--- src/rtl/pwm_pkg.sv ---
// Shared constants for the PWM duty-cycle ramp sequencer.
package pwm_pkg;
  localparam int PWM_WIDTH     = 8;
  localparam int PWM_DIV_WIDTH = 16;
  localparam int STEP_ZERO_SUB = 1;

  localparam logic [0:0] ST_IDLE = 1'b0;
  localparam logic [0:0] ST_RAMP = 1'b1;
endpackage

--- src/rtl/pwm_ramp_ctrl_if.sv ---
// Command/status bundle between a ramp requester and pwm_ramp_ctrl.
// The done signal exists only when PWM_RAMP_DONE_EN is defined.
interface pwm_ramp_ctrl_if import pwm_pkg::*; #(
  parameter int WIDTH     = PWM_WIDTH,
  parameter int DIV_WIDTH = PWM_DIV_WIDTH
);
  logic                 cmd_valid;
  logic                 cmd_ready;
  logic [WIDTH-1:0]     cmd_target;
  logic [WIDTH-1:0]     cmd_step;
  logic [DIV_WIDTH-1:0] cmd_div;
  logic                 abort;
  logic [WIDTH-1:0]     duty_cycle;
  logic                 busy;
`ifdef PWM_RAMP_DONE_EN
  logic                 done;
`endif

  modport master (
    output cmd_valid, cmd_target, cmd_step, cmd_div, abort,
`ifdef PWM_RAMP_DONE_EN
    input  done,
`endif
    input  cmd_ready, duty_cycle, busy
  );

  modport slave (
    input  cmd_valid, cmd_target, cmd_step, cmd_div, abort,
`ifdef PWM_RAMP_DONE_EN
    output done,
`endif
    output cmd_ready, duty_cycle, busy
  );
endinterface

--- src/rtl/pwm_tick_div.sv ---
// Loadable down-counter that holds at zero; tick is high while the count is zero.
module pwm_tick_div #(
  parameter int W = 16
) (
  input  logic         i_clk,
  input  logic         i_rst_n,
  input  logic         i_load,
  input  logic [W-1:0] i_load_val,
  input  logic         i_en,
  output logic         o_tick
);
  logic [W-1:0] r_cnt;

  always_ff @(posedge i_clk) begin
    if (!i_rst_n)                  r_cnt <= '0;
    else if (i_load)               r_cnt <= i_load_val;
    else if (i_en && r_cnt != '0)  r_cnt <= r_cnt - W'(1);
  end

  assign o_tick = (r_cnt == '0);
endmodule

--- src/rtl/pwm_ramp_ctrl.sv ---
// Duty-cycle ramp sequencer feeding PWM.DUTY_CYCLE; steps toward a target without overshoot.
// Optional DONE pulse is compiled in with PWM_RAMP_DONE_EN.
module pwm_ramp_ctrl import pwm_pkg::*; #(
  parameter int WIDTH     = PWM_WIDTH,
  parameter int DIV_WIDTH = PWM_DIV_WIDTH
) (
  input  logic           i_clk,
  input  logic           i_rst_n,
  pwm_ramp_ctrl_if.slave bus
);
  logic [0:0]           r_state;
  logic [WIDTH-1:0]     r_duty, r_tgt, r_step;
  logic [DIV_WIDTH-1:0] r_div;
  logic                 r_busy;

  logic                 w_accept, w_tick, w_step_now, w_load, w_up, w_reached;
  logic [WIDTH:0]       w_mag;
  logic [WIDTH-1:0]     w_delta, w_next, w_step_in;
  logic [DIV_WIDTH-1:0] w_load_val;

  assign bus.cmd_ready  = (r_state == ST_IDLE) && !bus.abort;
  assign bus.duty_cycle = r_duty;
  assign bus.busy       = r_busy;

  assign w_accept  = bus.cmd_valid && bus.cmd_ready;
  assign w_step_in = (bus.cmd_step == '0) ? WIDTH'(STEP_ZERO_SUB) : bus.cmd_step;

  // Distance is taken one bit wider so neither direction can wrap.
  assign w_up      = r_tgt > r_duty;
  assign w_mag     = w_up ? ({1'b0, r_tgt} - {1'b0, r_duty}) : ({1'b0, r_duty} - {1'b0, r_tgt});
  assign w_delta   = (w_mag < {1'b0, r_step}) ? w_mag[WIDTH-1:0] : r_step;
  assign w_next    = w_up ? (r_duty + w_delta) : (r_duty - w_delta);
  assign w_reached = (w_next == r_tgt);

  // Abort wins over a coincident update.
  assign w_step_now = (r_state == ST_RAMP) && !bus.abort && w_tick;
  assign w_load     = w_accept || w_step_now;
  assign w_load_val = w_accept ? bus.cmd_div : r_div;

  pwm_tick_div #(.W(DIV_WIDTH)) u_div (
    .i_clk      (i_clk),
    .i_rst_n    (i_rst_n),
    .i_load     (w_load),
    .i_load_val (w_load_val),
    .i_en       (r_state == ST_RAMP),
    .o_tick     (w_tick)
  );

  always_ff @(posedge i_clk) begin
    if (!i_rst_n) begin
      r_state <= ST_IDLE;
      r_duty  <= '0;
      r_tgt   <= '0;
      r_step  <= '0;
      r_div   <= '0;
      r_busy  <= 1'b0;
    end else begin
      case (r_state)
        ST_IDLE: begin
          if (w_accept) begin
            r_tgt  <= bus.cmd_target;
            r_step <= w_step_in;
            r_div  <= bus.cmd_div;
            if (bus.cmd_target != r_duty) begin
              r_state <= ST_RAMP;
              r_busy  <= 1'b1;
            end
          end
        end
        default: begin
          if (bus.abort) begin
            r_state <= ST_IDLE;
            r_busy  <= 1'b0;
          end else if (w_tick) begin
            r_duty <= w_next;
            if (w_reached) begin
              r_state <= ST_IDLE;
              r_busy  <= 1'b0;
            end
          end
        end
      endcase
    end
  end

`ifdef PWM_RAMP_DONE_EN
  logic r_done, w_fin;

  // Zero-length commands complete at acceptance.
  assign w_fin = (w_accept && bus.cmd_target == r_duty) || (w_step_now && w_reached);

  always_ff @(posedge i_clk) begin
    if (!i_rst_n) r_done <= 1'b0;
    else          r_done <= w_fin;
  end

  assign bus.done = r_done;
`endif
endmodule
--- src/flat_wrapper.sv ---
// flat-port wrapper written by rule: the top's interface ports become plain ports
module pwm_ramp_ctrl_flat import pwm_pkg::*;
#(
  parameter int WIDTH     = PWM_WIDTH,
  parameter int DIV_WIDTH = PWM_DIV_WIDTH
)
  (i_clk, i_rst_n, bus_cmd_valid, bus_cmd_target, bus_cmd_step, bus_cmd_div, bus_abort, bus_cmd_ready, bus_duty_cycle, bus_busy);
  pwm_ramp_ctrl_if #(.WIDTH(WIDTH), .DIV_WIDTH(DIV_WIDTH)) bus_i ();
  input  logic i_clk;
  input  logic i_rst_n;
  input wire logic [$bits(bus_i.cmd_valid)-1:0] bus_cmd_valid;
  input wire logic [$bits(bus_i.cmd_target)-1:0] bus_cmd_target;
  input wire logic [$bits(bus_i.cmd_step)-1:0] bus_cmd_step;
  input wire logic [$bits(bus_i.cmd_div)-1:0] bus_cmd_div;
  input wire logic [$bits(bus_i.abort)-1:0] bus_abort;
  output wire logic [$bits(bus_i.cmd_ready)-1:0] bus_cmd_ready;
  output wire logic [$bits(bus_i.duty_cycle)-1:0] bus_duty_cycle;
  output wire logic [$bits(bus_i.busy)-1:0] bus_busy;
  assign bus_i.cmd_valid = bus_cmd_valid;
  assign bus_i.cmd_target = bus_cmd_target;
  assign bus_i.cmd_step = bus_cmd_step;
  assign bus_i.cmd_div = bus_cmd_div;
  assign bus_i.abort = bus_abort;
  assign bus_cmd_ready = bus_i.cmd_ready;
  assign bus_duty_cycle = bus_i.duty_cycle;
  assign bus_busy = bus_i.busy;
  pwm_ramp_ctrl #(.WIDTH(WIDTH), .DIV_WIDTH(DIV_WIDTH)) u_core (.i_clk(i_clk), .i_rst_n(i_rst_n), .bus(bus_i));
endmodule
--- config.mk ---
export PLATFORM = ihp-sg13g2
export DESIGN_NAME = pwm_ramp_ctrl_flat
export DESIGN_NICKNAME = d
export VERILOG_FILES = /design/src/rtl/pwm_pkg.sv /design/src/rtl/pwm_ramp_ctrl_if.sv /design/src/rtl/pwm_tick_div.sv /design/src/rtl/pwm_ramp_ctrl.sv /design/src/flat_wrapper.sv
export SDC_FILE = /design/constraint.sdc
export NUM_CORES = 1
export LEC_CHECK = 0
export BUFFER_PORTS_ARGS = -buffer_cell sg13g2_buf_4
export CORE_MARGIN = 20
export CORE_UTILIZATION = 62
export DETAILED_ROUTE_END_ITERATION = 10
export PLACE_DENSITY = 0.83
export SLEW_MARGIN = 20
export SYNTH_ARGS = -nofsm -noshare
export SYNTH_HDL_FRONTEND = slang
export SYNTH_HIERARCHICAL = 1
export SYNTH_SLANG_ARGS = --single-unit
--- constraint.sdc ---
create_clock -name i_clk -period 3.25 [get_ports i_clk]
set_input_delay 0.325 -clock i_clk [delete_from_list [all_inputs] [get_ports i_clk]]
set_output_delay 0.325 -clock i_clk [all_outputs]
set_load 0.02 [all_outputs]
Yosys cells after proc, flatten, opt, wreduce, memory -nomap -nowiden. Cells that the tools add are included.

Multiplexer cells: 19. Reduce and logical (&&, ||, !) cells: 16. Add/sub/neg operators: 5. Bitwise logic cells: 2. Order comparisons: 2. Eq/ne operators: 4.

Operators by type and width (count): $mux 16 (3); $mux 8 (3); $sub 8x8->9 (2); $logic_not 16->1 (1); $reduce_bool 16->1 (1); $sub 16x1->16 const B (1); $mux 1 (12); $lt 9x8->1 (1); $mux 9 (1); $add 8x8->8 (1); $eq 8x8->1 (1); $gt 8x8->1 (1); $logic_not 8->1 (1); $ne 8x8->1 (1); $sub 8x8->8 (1); $ne 3x3->1 const B (2); $reduce_bool 2->1 (3); $logic_and 1x1->1 (5); $reduce_and 4->1 (1); $reduce_and 3->1 (1); $not 1->1 (2); $reduce_and 2->1 (1); $logic_not 1->1 (1); $logic_or 1x1->1 (1).

Input port bits: 36. Flip-flop bits (word level): 58. Logic and storage cells: 55.

Depth between registers and ports, before layout. Gate-level depths: netlist (run 1).

Depth after elaboration: 11. Gate-level depth with buffers: 22. Gate-level depth less buffers: 15.

Modules after synthesis. The synthesis (run 1) kept the hierarchy.

By module, submodules not included: pwm_ramp_ctrl (area an instance 7852.4 um^2, sequential area each 2057.5 um^2, instances 1, cells an instance 583); pwm_tick_div (area an instance 1732.8 um^2, sequential area each 783.8 um^2, instances 1, cells an instance 113).

Least setup slack after synthesis (run 1). OpenSTA, ideal clock, no wires.

Path type: reg2reg. From: register u_core.r_duty[4] (netlist: u_core/bus.duty_cycle[4]). To: register u_core.r_busy (netlist: u_core/bus.busy). Arrival time: 2743 ps. Setup slack: 369 ps. Stages on the path, launching flop included: 21. Path through: dfrbpq_1 -> buf_8 -> xnor2_1 -> nand4_1 -> or3_1 -> buf_4 -> a22oi_1 -> buf_4 -> or3_1 -> buf_4 -> a221oi_1 -> nor3_1 -> nor2_1 -> or4_1 -> buf_2 -> and4_1 -> or3_1 -> a221oi_1 -> or4_1 -> nand4_1 -> a221oi_1.

Word-level cells in the longest chain between the ends: 9. Elaborated cells between the ends (all ways): 14.

Ends and longest elaborated chain: start, declared (RTL line pwm_ramp_ctrl.sv:12) `logic [WIDTH-1:0] r_duty, r_tgt, r_step;`; start signal, assigned (RTL line pwm_ramp_ctrl.sv:75) `r_duty <= w_next;`; $sub 8x8->9 / $gt 8x8->1 (equally long branches) (RTL line pwm_ramp_ctrl.sv:30, pwm_ramp_ctrl.sv:29); $mux 9 (RTL line pwm_ramp_ctrl.sv:30) `assign w_mag = w_up ? ({1'b0, r_tgt} - {1'b0, r_duty}) : ({1'b0, r_duty} - {1'b0, r_tgt});`; $lt 9x8->1 (RTL line pwm_ramp_ctrl.sv:31) `assign w_delta = (w_mag < {1'b0, r_step}) ? w_mag[WIDTH-1:0] : r_step;`; $mux 8 (RTL line pwm_ramp_ctrl.sv:31); $sub 8x8->8 / $add 8x8->8 (equally long branches) (RTL line pwm_ramp_ctrl.sv:32) `assign w_next = w_up ? (r_duty + w_delta) : (r_duty - w_delta);`; $mux 8 (RTL line pwm_ramp_ctrl.sv:32); $eq 8x8->1 (RTL line pwm_ramp_ctrl.sv:33) `assign w_reached = (w_next == r_tgt);`; $ne 3x3->1 (no source line); $reduce_and 4->1 (no source line) *; end signal, assigned (RTL line pwm_ramp_ctrl.sv:56) `r_busy <= 1'b0;`; end signal, assigned (RTL line pwm_ramp_ctrl.sv:66) `r_busy <= 1'b1;`; end signal, assigned (RTL line pwm_ramp_ctrl.sv:73) `r_busy <= 1'b0;`; end, declared (RTL line pwm_ramp_ctrl.sv:14) `logic r_busy;`.

Mark *: on every way between the ends. The rest lies on a longest branch, timed or not. A chain may end at the register's enable or synchronous reset.

Worst setup path after layout (run 1).
From: register u_core.r_tgt[5]. To: register u_core.r_busy (netlist: u_core/bus.busy).

Word-level cells in the longest chain between the ends: 9. Elaborated cells between the ends (all ways): 12.

Ends and longest elaborated chain: start, declared (RTL line pwm_ramp_ctrl.sv:12); start signal, assigned (RTL line pwm_ramp_ctrl.sv:61) `r_tgt <= bus.cmd_target;`; $sub 8x8->9 / $gt 8x8->1 (equally long branches) (RTL line pwm_ramp_ctrl.sv:30, pwm_ramp_ctrl.sv:29); $mux 9 (RTL line pwm_ramp_ctrl.sv:30); $lt 9x8->1 (RTL line pwm_ramp_ctrl.sv:31); $mux 8 (RTL line pwm_ramp_ctrl.sv:31); $sub 8x8->8 / $add 8x8->8 (equally long branches) (RTL line pwm_ramp_ctrl.sv:32); $mux 8 (RTL line pwm_ramp_ctrl.sv:32); $eq 8x8->1 * (RTL line pwm_ramp_ctrl.sv:33); $ne 3x3->1 (no source line) *; $reduce_and 4->1 (no source line) *.

Marks and branches as above.

==> run summary, run 1 <==
CTS max path bufs = 2
Final Net Count = 887
First-pass DRT Iterations = 5
Vias per cell = 6.63
Cell area after synthesis = 0.00959 mm²
First-pass GRT wire length = 34,500 µm
Layout Cell Area excl Fill = 0.0112 mm²
Largest net degree at the start of global routing = 17
Status = complete, but fails checks
Worst path required time = 3.44 ns
# port buffers = 45
Crit path time final = 3.24 ns
Die X = 164 µm
Number of global-route vias before repair = 5,400
Area delta synth->final = 17.3%
Root buf cell = buf_4
Setup crit end kind = flop
Worst setup SP type = flop
CP Class = flop to flop
PwrDens = 214 mW/mm²
GR Util All Layers = 11.0%
Iter 0 DRT Violations = 446
Routed WL = 22,100 µm
Total of fill cells in the finished design = 683
Cell depth of the worst flop-to-flop path = 17
Maximum Capacitance Violations = 0
Hold Buf Count CTS = 0
Sequential element share of the synthesized area = 29.6%
Synthesis Warnings = 5
Initial Util = 64.0%
Slew Limit Fails = 0
Clock-pin slew on the worst setup and hold paths = 0.03 ns
Rel. slew slack = 82.7%
Setup WS pre-CTS = 0.0360 ns
Final setup viols = 0
Final WS setup = 0.00931 ns
Layout cell share with drive strength beyond 1 = 12.2%
Violated checks = fanout limit
DRC Markers = 0
H-Tree Depth = 4
Pins over their fanout limit = 1
Sink Count = 58
DR vias = 5,668
Fmax = 309 MHz
Placed Area = 0.0105 mm²
Wire length on Metal4 = 1870 µm
Worst Path Arrival = 3.43 ns
Worst skew pair latency = 0.33 ns
Placeable Area = 0.0150 mm²
Clk_skew = 0.00818 ns
Hold Crit Class = input port to flop
Routability cong. = 0.555
Metal2 wire length = 10,900 µm
Final ANT Viol Nets = 0
Io pins = 46
Final hold violations = 0
Inserted tap cell count = 0
Die Height = 164 µm
Register bit total from synthesis = 58
Leak = 304 nW
CP max FO = 5
Post-synthesis cell type count = 38
Top FF cell, synth = dfrbpq_1
Row cnt = 32
Syn_area_per_cell = 13.8 µm²
Final core occ = 75.0%
Routed wl Metal3 = 9290 µm
Final HPWL from detailed placement = 17,000 µm
Hold-critical path depth = 2
Total gr overflow = 0
TritonCTS clock tree = built
DIE AREA = 0.0270 mm²
DR WL/cell = 25.8 µm
VDD IR max = 0.00425 V
Syn Inst Count = 696
CTS Buf Count = 17
Worst Tran Pin Value = 0.433 ns
Final period util = 99.7%
Ant. Diodes = 0
Worst hold slack = 0.171 ns
Initial antenna violation count = 0
==> layer usage <==
layer / share of wire (%) / vias to the layer above / GRT usage, %
Metal1: - / 2771 / -
Metal2: 49 / 2552 / 28.3
Metal3: 42 / 341 / 16.5
Metal4: 8.5 / 4 / 0.528
Metal5: 0.12 / - / 0
==> stage by stage <==
step	setup TNS [ns]	std cells	total power, mW
after global routing	-0.428	855	2.50
after CTS	0	829	2.35
final	0	855	2.40
after global placement	0	806	1.72
after detailed placement	0	806	1.74
after floorplan	0	752	1.60
==> power breakdown <==
part           internal (mW)  switching, mW
Sequential              1.02         0.0250
Combinational          0.320          0.442
Clock                  0.376          0.223
Total                   1.71          0.690
==> registers in the layout (all words and copies together) (netlist names) <==
| register | cells |
|---|---|
| u_core/r_step | 8 |
| u_core/u_div/r_cnt | 16 |
| u_core/bus.duty_cycle | 8 |
| u_core/r_div | 16 |
| u_core/r_tgt | 8 |
| u_core/bus.busy | 1 |
| u_core/r_state | 1 |
==> cells in the mapped netlist, types with 10 or more instances <==
master	number	area, µm²
a221oi_1	24	348
buf_1	34	247
o21ai_1	67	608
inv_1	15	81.6
a21oi_1	41	372
nand2b_1	23	209
and2_1	45	408
nand3_1	24	218
nor3_1	38	345
dfrbpq_1	58	2840
or3_1	10	127
or2_1	10	90.7
a21o_1	16	203
xnor2_1	24	348
nor4_1	11	120
xor2_1	18	261
nor2b_1	26	236
nor2_1	45	327
nand2_1	50	363
mux2_1	39	708
==> layout make-up <==
class	instances	area, µm²	area share (%)
Multi-Input combinational cell	568	6140	54.6
Clock buffer	17	392	3.49
Clock inverter	6	32.7	0.291
Inverter	15	81.6	0.726
Timing Repair Buffer	133	1320	11.8
Tie cell	58	421	3.74
Sequential cell	58	2850	25.4
==> worst paths after layout <==
path | startpoint | to | slack (ns)
setup / recovery | u_core/r_tgt[5] | u_core/bus.busy | 0.009
hold / removal | bus_abort | u_core/bus.busy | 0.17
setup reg to reg | u_core/r_tgt[5] | u_core/bus.busy | 0.009
hold reg to reg | u_core/u_div/r_cnt[7] | u_core/u_div/r_cnt[7] | 0.32
==> logic make-up (layout without fill, tap and decap cells) <==
| logic type | count (synthesis) | in the layout | synth area share [%] |
|---|---|---|---|
| multiplexers | 39 | 39 | 7.38 |
| AO/OA/AOI/OAI | 160 | 160 | 17.5 |
| flip-flops | 58 | 58 | 29.6 |
| buffers and inverters | 68 | 171 | 6.72 |
| AND/OR/NAND/NOR | 327 | 327 | 32.3 |
| other | 2 | 58 | 0.151 |
| XOR/XNOR | 42 | 42 | 6.36 |
==> critical path, cell delays in order (launching register included) <==
cell and delay [ns]:
dfrbpq_1 0.22, xnor2_1 0.20, nand4_1 0.23, or3_1 0.23
a22oi_1 0.13, buf_2 0.13, nand3b_1 0.11, buf_1 0.10
a21oi_1 0.08, nor4_2 0.19, and4_2 0.24, or4_1 0.17
a221oi_1 0.14, or3_1 0.19, a221oi_1 0.27, or4_1 0.17
nand4_1 0.12, a221oi_1 0.15
==> cells in the final DEF (no fill, tap or decap), types with 6 or more instances in the layout <==
cell and instances:
a21o_1 16, a21oi_1 40, a221oi_1 24, a22oi_1 8
and2_1 45, buf_1 78, buf_2 9, buf_4 46
buf_8 17, dfrbpq_1 52, dfrbpq_2 6, inv_1 21
mux2_1 39, nand2_1 50, nand2b_1 23, nand3_1 24
nand3b_1 7, nand4_1 7, nor2_1 44, nor2b_1 25
nor3_1 36, nor4_1 9, nor4_2 8, o21ai_1 67
or2_1 10, or3_1 10, or4_1 7, tiehi 58
xnor2_1 24, xor2_1 18
==> repair_timing <==
action	CTS	global route
setup endpoints to repair	0	5
gates resized for setup	0	19
setup buffers	0	26
(Power assumes the default switching activity.)
==> inputs of run 2 (changes only) <==
- clock period: 3.25 -> 3.4 ns (I/O delays scaled with it)
==> run summary, run 2 (synthesis results as in run 1) <==
Fmax = 303 MHz (-1.9%)
Routability cong. = 0.554 (-0.13%)
Clock-pin slew on the worst setup and hold paths = 0.03 ns (about the same)
Worst path required time = 3.59 ns (+0.15 ns)
R2R Path Start = u_core/bus.duty_cycle[4]
Worst hold slack = 0.171 ns (-0.000679 ns)
Hold Buf Count CTS = 0 (unchanged)
Ant. Diodes = 0 (unchanged)
Total gr overflow = 0 (unchanged)
Worst setup SP type = flop
CTS max path bufs = 2 (unchanged)
Die Height = 164 µm (unchanged)
Slew Limit Fails = 0 (unchanged)
Rel. slew slack = 85.5% (+2.7 points)
Metal2 wire length = 9950 µm (-8.7%)
CTS Buf Count = 17 (unchanged)
Number of global-route vias before repair = 5,217 (-3.4%)
Commonest cells after routing, fill and taps aside = buf_1 (69), o21ai_1 (67), tiehi (58)
Cell total after placement = 797 (-1.1%)
Clk_skew = 0.00739 ns (-0.000786 ns)
CP Launch Point = u_core/bus.duty_cycle[4]
Cell depth of the worst flop-to-flop path = 18 (+1)
Worst Path Arrival = 3.49 ns (+0.06 ns)
Internal power = 1.62 mW (-5.1%)
Total of fill cells in the finished design = 683 (unchanged)
DIE AREA = 0.0270 mm² (unchanged)
Root buf cell = buf_4
Row cnt = 32 (unchanged)
Status = complete, but fails checks
Io pins = 46 (unchanged)
Fin Setup TNS = 0 ns (unchanged)
Stages on the worst setup path = 18 (+1)
Inserted tap cell count = 0 (unchanged)
Reg-to-Reg End = u_core/bus.busy
TritonCTS clock tree = built
Routed WL = 21,000 µm (-4.8%)
Final core occ = 74.0% (-1.1 points)
Pins over their fanout limit = 1 (unchanged)
Final ANT Viol Nets = 0 (unchanged)
PwrDens = 205 mW/mm² (-4.2%)
Worst path slowest cell = nand4_1
Final period util = 97.1% (-2.6 points)
Sw frac = 28.4% (-0.38 points)
Largest net degree at the start of global routing = 17 (unchanged)
Die X = 164 µm (unchanged)
Placed Area = 0.0105 mm² (-0.62%)
Violated checks = fanout limit
Crit path cell chain = xnor2_1, nand4_1, or3_1, buf_1, nand2_1, a21o_1, nand4_1, a221oi_1, nor2b_2, or4_1, a221oi_1, buf_2, buf_1, nor3_1, a21oi_1, or4_1, nand4_1, a221oi_1
# port buffers = 45 (unchanged)
Sink Count = 58 (unchanged)
Wire length on Metal4 = 1640 µm (-12%)
Non-Filler Instances = 839 (-1.9%)
Placeable Area = 0.0150 mm² (unchanged)
Biggest regs = u_core/r_div x16, u_core/u_div/r_cnt x16
DRC Markers = 0 (unchanged)
CP max FO = 8 (+3)
DR WL/cell = 25.1 µm (-3.0%)
Maximum Capacitance Violations = 0 (unchanged)
Setup crit end kind = flop
Layout cell share with drive strength beyond 1 = 10.6% (-1.6 points)
Initial antenna violation count = 0 (unchanged)
Leak = 313 nW (+3.0%)
Worst Tran Pin Value = 0.364 ns (-0.0689 ns)
Final HPWL from detailed placement = 16,800 µm (-1.2%)
Vias per cell = 6.67 (+0.65%)
DR vias = 5,598 (-1.2%)
Routed wl Metal3 = 9390 µm (+1.0%)
Initial Util = 64.0% (unchanged)
CP max stage delay = 0.27 ns (about the same)
R2R setup slack = 0.1 ns (+0.09 ns)
Crit path buf inv count = 3 (+1)
Layout Cell Area excl Fill = 0.0111 mm² (-1.4%)
Final setup viols = 0 (unchanged)
Iter 0 DRT Violations = 436 (-2.2%)
Share of power burned in registers = 43.8% (+0.4 points)
Logic gate share of total power = 31.1% (-0.6 points)
Crit path max-delay family = simple AND/OR/NAND/NOR gates
Net Sw Power = 0.643 mW (-6.8%)
Worst skew pair latency = 0.33 ns (about the same)
DR top layer = Metal5
First-pass DRT Iterations = 5 (unchanged)
H-Tree Depth = 4 (unchanged)
Crit path time final = 3.30 ns (+0.0622 ns)
Crit path to = u_core/bus.busy
Commonest non-fill, non-tap cell in the layout = buf_1
Final Net Count = 871 (-1.8%)
Hold Crit Class = input port to flop
CP Class = flop to flop
Clock share of power = 25.1% (+0.2 points)
VDD IR max = 0.00527 V (+24%)
GR Util All Layers = 10.5% (-0.46 points)
Area delta synth->final = 15.6%
Final hold violations = 0 (unchanged)
First-pass GRT wire length = 32,900 µm (-4.6%)
-- run 2: how the worst min path moves through the flow --
stage,depth (start not counted),slack [ns],startpoint,to
final,2,0.17,i_rst_n,u_core/r_div[12]
after global routing,2,0.15,i_rst_n,u_core/r_div[12]
after CTS,2,0.16,i_rst_n,u_core/r_div[12]
after detailed placement,2,0.31,u_core/u_div/r_cnt[7],u_core/u_div/r_cnt[7]
after global placement,2,0.31,u_core/u_div/r_cnt[15],u_core/u_div/r_cnt[15]
after floorplan,2,0.29,u_core/u_div/r_cnt[15],u_core/u_div/r_cnt[15]
-- run 2: final cells by class --
class | instances | area (µm²) | area share [%]
Tie cell | 58 | 421 | 3.80
Sequential cell | 58 | 2840 | 25.7
Timing Repair Buffer | 117 | 1180 | 10.7
Clock buffer | 17 | 392 | 3.54
Clock inverter | 6 | 32.7 | 0.295
Inverter | 15 | 81.6 | 0.737
Multi-Input combinational cell | 568 | 6130 | 55.3
-- run 2: power groups by stage --
stage	combinational (mW)	clock [mW]	sequential [mW]
after floorplan	0.537	0	0.993
after global placement	0.637	0	1.00
after detailed placement	0.658	0	1.00
after CTS	0.662	0.579	0.993
after global routing	0.758	0.603	0.997
final	0.704	0.569	0.994
-- run 2: repair_timing --
action                                  CTS  global route
resized for setup                         0             7
setup buffers                             1            18
pin swaps                                 1            11
endpoints found under the setup margin    1             4
-- run 2: worst reg2reg max path, stage delays in order (launching register included) --
cell	delay (ns)
dfrbpq_1	0.26
xnor2_1	0.20
nand4_1	0.27
or3_1	0.23
buf_1	0.15
nand2_1	0.13
a21o_1	0.10
nand4_1	0.21
a221oi_1	0.27
nor2b_2	0.08
or4_1	0.25
a221oi_1	0.18
buf_2	0.13
buf_1	0.08
nor3_1	0.05
a21oi_1	0.17
or4_1	0.13
nand4_1	0.12
a221oi_1	0.15
-- run 2: metrics by stage --
step,total power [mW],worst slack (ns)
final,2.27,0.0971
after detailed placement,1.66,0.0195
after CTS,2.23,0.0695
after floorplan,1.53,0.519
after global placement,1.64,0.259
after global routing,2.36,-0.110
-- run 2: metal layers --
layer	global-route usage [%]	vias to the layer above
Metal1	-	2742
Metal2	26.6	2568
Metal3	16.6	279
Metal4	0.0511	9
Metal5	0	-
==> inputs of run 3 (changes only) <==
- PLACE_DENSITY: 0.83 -> 0.82
==> run summary, run 3 (synthesis results as in run 1) <==
Worst Path Arrival = 3.57 ns (+0.08 ns)
Number of global-route vias before repair = 5,207 (-0.19%)
First-pass DRT Iterations = 5 (unchanged)
DR WL/cell = 25.0 µm (-0.22%)
First-pass GRT wire length = 33,000 µm (+0.13%)
Routability cong. = 0.526 (-5.2%)
Multi-input logic area = 0.00610 mm² (-0.44%)
TritonCTS clock tree = built
CP max FO = 7 (-1)
Largest net degree at the start of global routing = 17 (unchanged)
# port buffers = 45 (unchanged)
Crit path time final = 3.38 ns (+0.0774 ns)
Slew Limit Fails = 0 (unchanged)
Inserted tap cell count = 0 (unchanged)
Final HPWL from detailed placement = 16,500 µm (-2.0%)
Violated checks = fanout limit
Final Net Count = 869 (-0.23%)
Worst path slowest cell = nand4_1
Total of fill cells in the finished design = 708 (+3.7%)
Commonest cells after routing, fill and taps aside = buf_1 (67), o21ai_1 (67), tiehi (58)
Final hold violations = 0 (unchanged)
Final core occ = 73.7% (-0.28 points)
Hold-critical path depth = 2 (unchanged)
Area delta synth->final = 15.2%
Cell depth of the worst flop-to-flop path = 16 (-2)
Cell total after placement = 794 (-0.38%)
Worst path most repeated cell = a221oi_1
Worst setup SP type = flop
Stages on the worst setup path = 16 (-2)
Ant. Diodes = 0 (unchanged)
CP Launch Point = u_core/bus.duty_cycle[5]
Iter 0 DRT Violations = 451 (+3.4%)
Worst skew pair latency = 0.33 ns (about the same)
GR Util All Layers = 10.5% (-0.030 points)
Net Sw Power = 0.653 mW (+1.6%)
Metal2 Use GR = 27.0% (+0.41 points)
Crit path buf inv count = 1 (-2)
Root buf cell = buf_4
Non-Filler Instances = 837 (-0.24%)
Final ANT Viol Nets = 0 (unchanged)
DR vias = 5,618 (+0.36%)
Row cnt = 32 (unchanged)
CP max stage delay = 0.27 ns (about the same)
PwrDens = 207 mW/mm² (+0.93%)
DIE AREA = 0.0270 mm² (unchanged)
Routed WL = 20,900 µm (-0.46%)
GR Layer Usage Metal3 = 16.0% (-0.56 points)
CP Class = flop to flop
Clock-pin slew on the worst setup and hold paths = 0.03 ns (about the same)
Crit path cell chain = xnor2_1, nand4_1, or3_1, a22oi_1, buf_1, o21ai_1, and4_1, nor4_2, and4_1, or4_1, a221oi_1, or3_1, a221oi_1, or4_1, nand4_1, a221oi_1
Worst Tran Pin Value = 0.372 ns (+0.00780 ns)
Pins over their fanout limit = 1 (unchanged)
CTS max path bufs = 2 (unchanged)
Worst path required time = 3.59 ns (about the same)
VDD IR max = 0.00645 V (+22%)
Fmax = 296 MHz (-2.3%)
Maximum Capacitance Violations = 0 (unchanged)
Sw frac = 28.7% (+0.30 points)
Metal4 global-route usage = 0.239% (+0.19 points)
Share of power burned in registers = 43.6% (-0.2 points)
Total gr overflow = 0 (unchanged)
Biggest regs = u_core/r_div x16, u_core/u_div/r_cnt x16
Fin Setup TNS = 0 ns (unchanged)
CTS Buf Count = 17 (unchanged)
Die Height = 164 µm (unchanged)
FF+latch area = 0.00284 mm² (unchanged)
Clock share of power = 25.2% (about the same)
Hold Buf Count CTS = 0 (unchanged)
Final period util = 99.4% (+2.3 points)
Initial antenna violation count = 0 (unchanged)
Initial Util = 64.0% (unchanged)
Hold Crit Start = i_rst_n
Power Total = 2.28 mW (+0.55%)
Layout cell share with drive strength beyond 1 = 10.3% (-0.33 points)
Vias per cell = 6.71 (+0.60%)
Busiest grt layer = Metal2
Hold Crit Class = input port to flop
Status = complete, but fails checks
Io pins = 46 (unchanged)
Rel. slew slack = 85.2% (-0.31 points)
Crit path max-delay family = simple AND/OR/NAND/NOR gates
Internal power = 1.63 mW (+0.12%)
R2R Path Start = u_core/bus.duty_cycle[5]
Logic gate share of total power = 31.2% (about the same)
Final setup viols = 0 (unchanged)
Sink Count = 58 (unchanged)
H-Tree Depth = 4 (unchanged)
Die X = 164 µm (unchanged)
Placeable Area = 0.0150 mm² (unchanged)
Setup crit end kind = flop
DRC Markers = 0 (unchanged)
Clk_skew = 0.00677 ns (-0.000619 ns)
Leak = 310 nW (-0.70%)
run 3: metal layers:
layer   up-vias  wire [µm]
Metal4        6       1800
Metal2     2557      10100
Metal1     2726          -
Metal3      329       9050
Metal5        -         34
run 3: path summary, 6_finish.rpt:
path | end | slack (ns)
worst max-delay path | u_core/bus.busy | 0.02
worst min-delay path | u_core/r_div[13] | 0.17
worst max register to register | u_core/bus.busy | 0.02
worst min register to register | u_core/u_div/r_cnt[7] | 0.32
run 3: area by class of cell:
| class | count | area share, % |
|---|---|---|
| clock inverter | 6 | 0.296 |
| sequential | 58 | 25.8 |
| timing repair buffer | 115 | 10.6 |
| multi-input combinational | 568 | 55.3 |
| clock buffer | 17 | 3.55 |
| tie | 58 | 3.81 |
| inverter | 15 | 0.740 |
run 3: power by group through the flow:
stage	sequential, mW	clock, mW	combinational [mW]
CTS	0.994	0.583	0.668
floorplan	0.993	0	0.537
finish	0.994	0.575	0.711
detailed placement	1.00	0	0.663
global route	0.997	0.617	0.766
global placement	1.00	0	0.645
run 3: stage by stage:
step / area (µm²) / setup WS, ns / hold WS [ns]
finish: 11000 / 0.0197 / 0.173
floorplan: 9990 / 0.519 / 0.288
CTS: 10900 / 0.0390 / 0.157
global route: 11000 / -0.150 / 0.143
detailed placement: 10400 / 0.0739 / 0.308
global placement: 10400 / 0.235 / 0.303
run 3: worst reg2reg max path: cells and delay by family, from the launching register on:
family	cells	stage delay (ns)
AOI/OAI and AO/OA	5	0.92
and+or+nand+nor	9	1.68
DFF	1	0.26
xor gates and xnor gates	1	0.25
buffers and inverters	1	0.14
run 3: timing repair:
item | 4_1_cts | 5_1_grt
setup buffers | 0 | 20
resized for setup | 0 | 4
setup endpoints to repair | 0 | 4
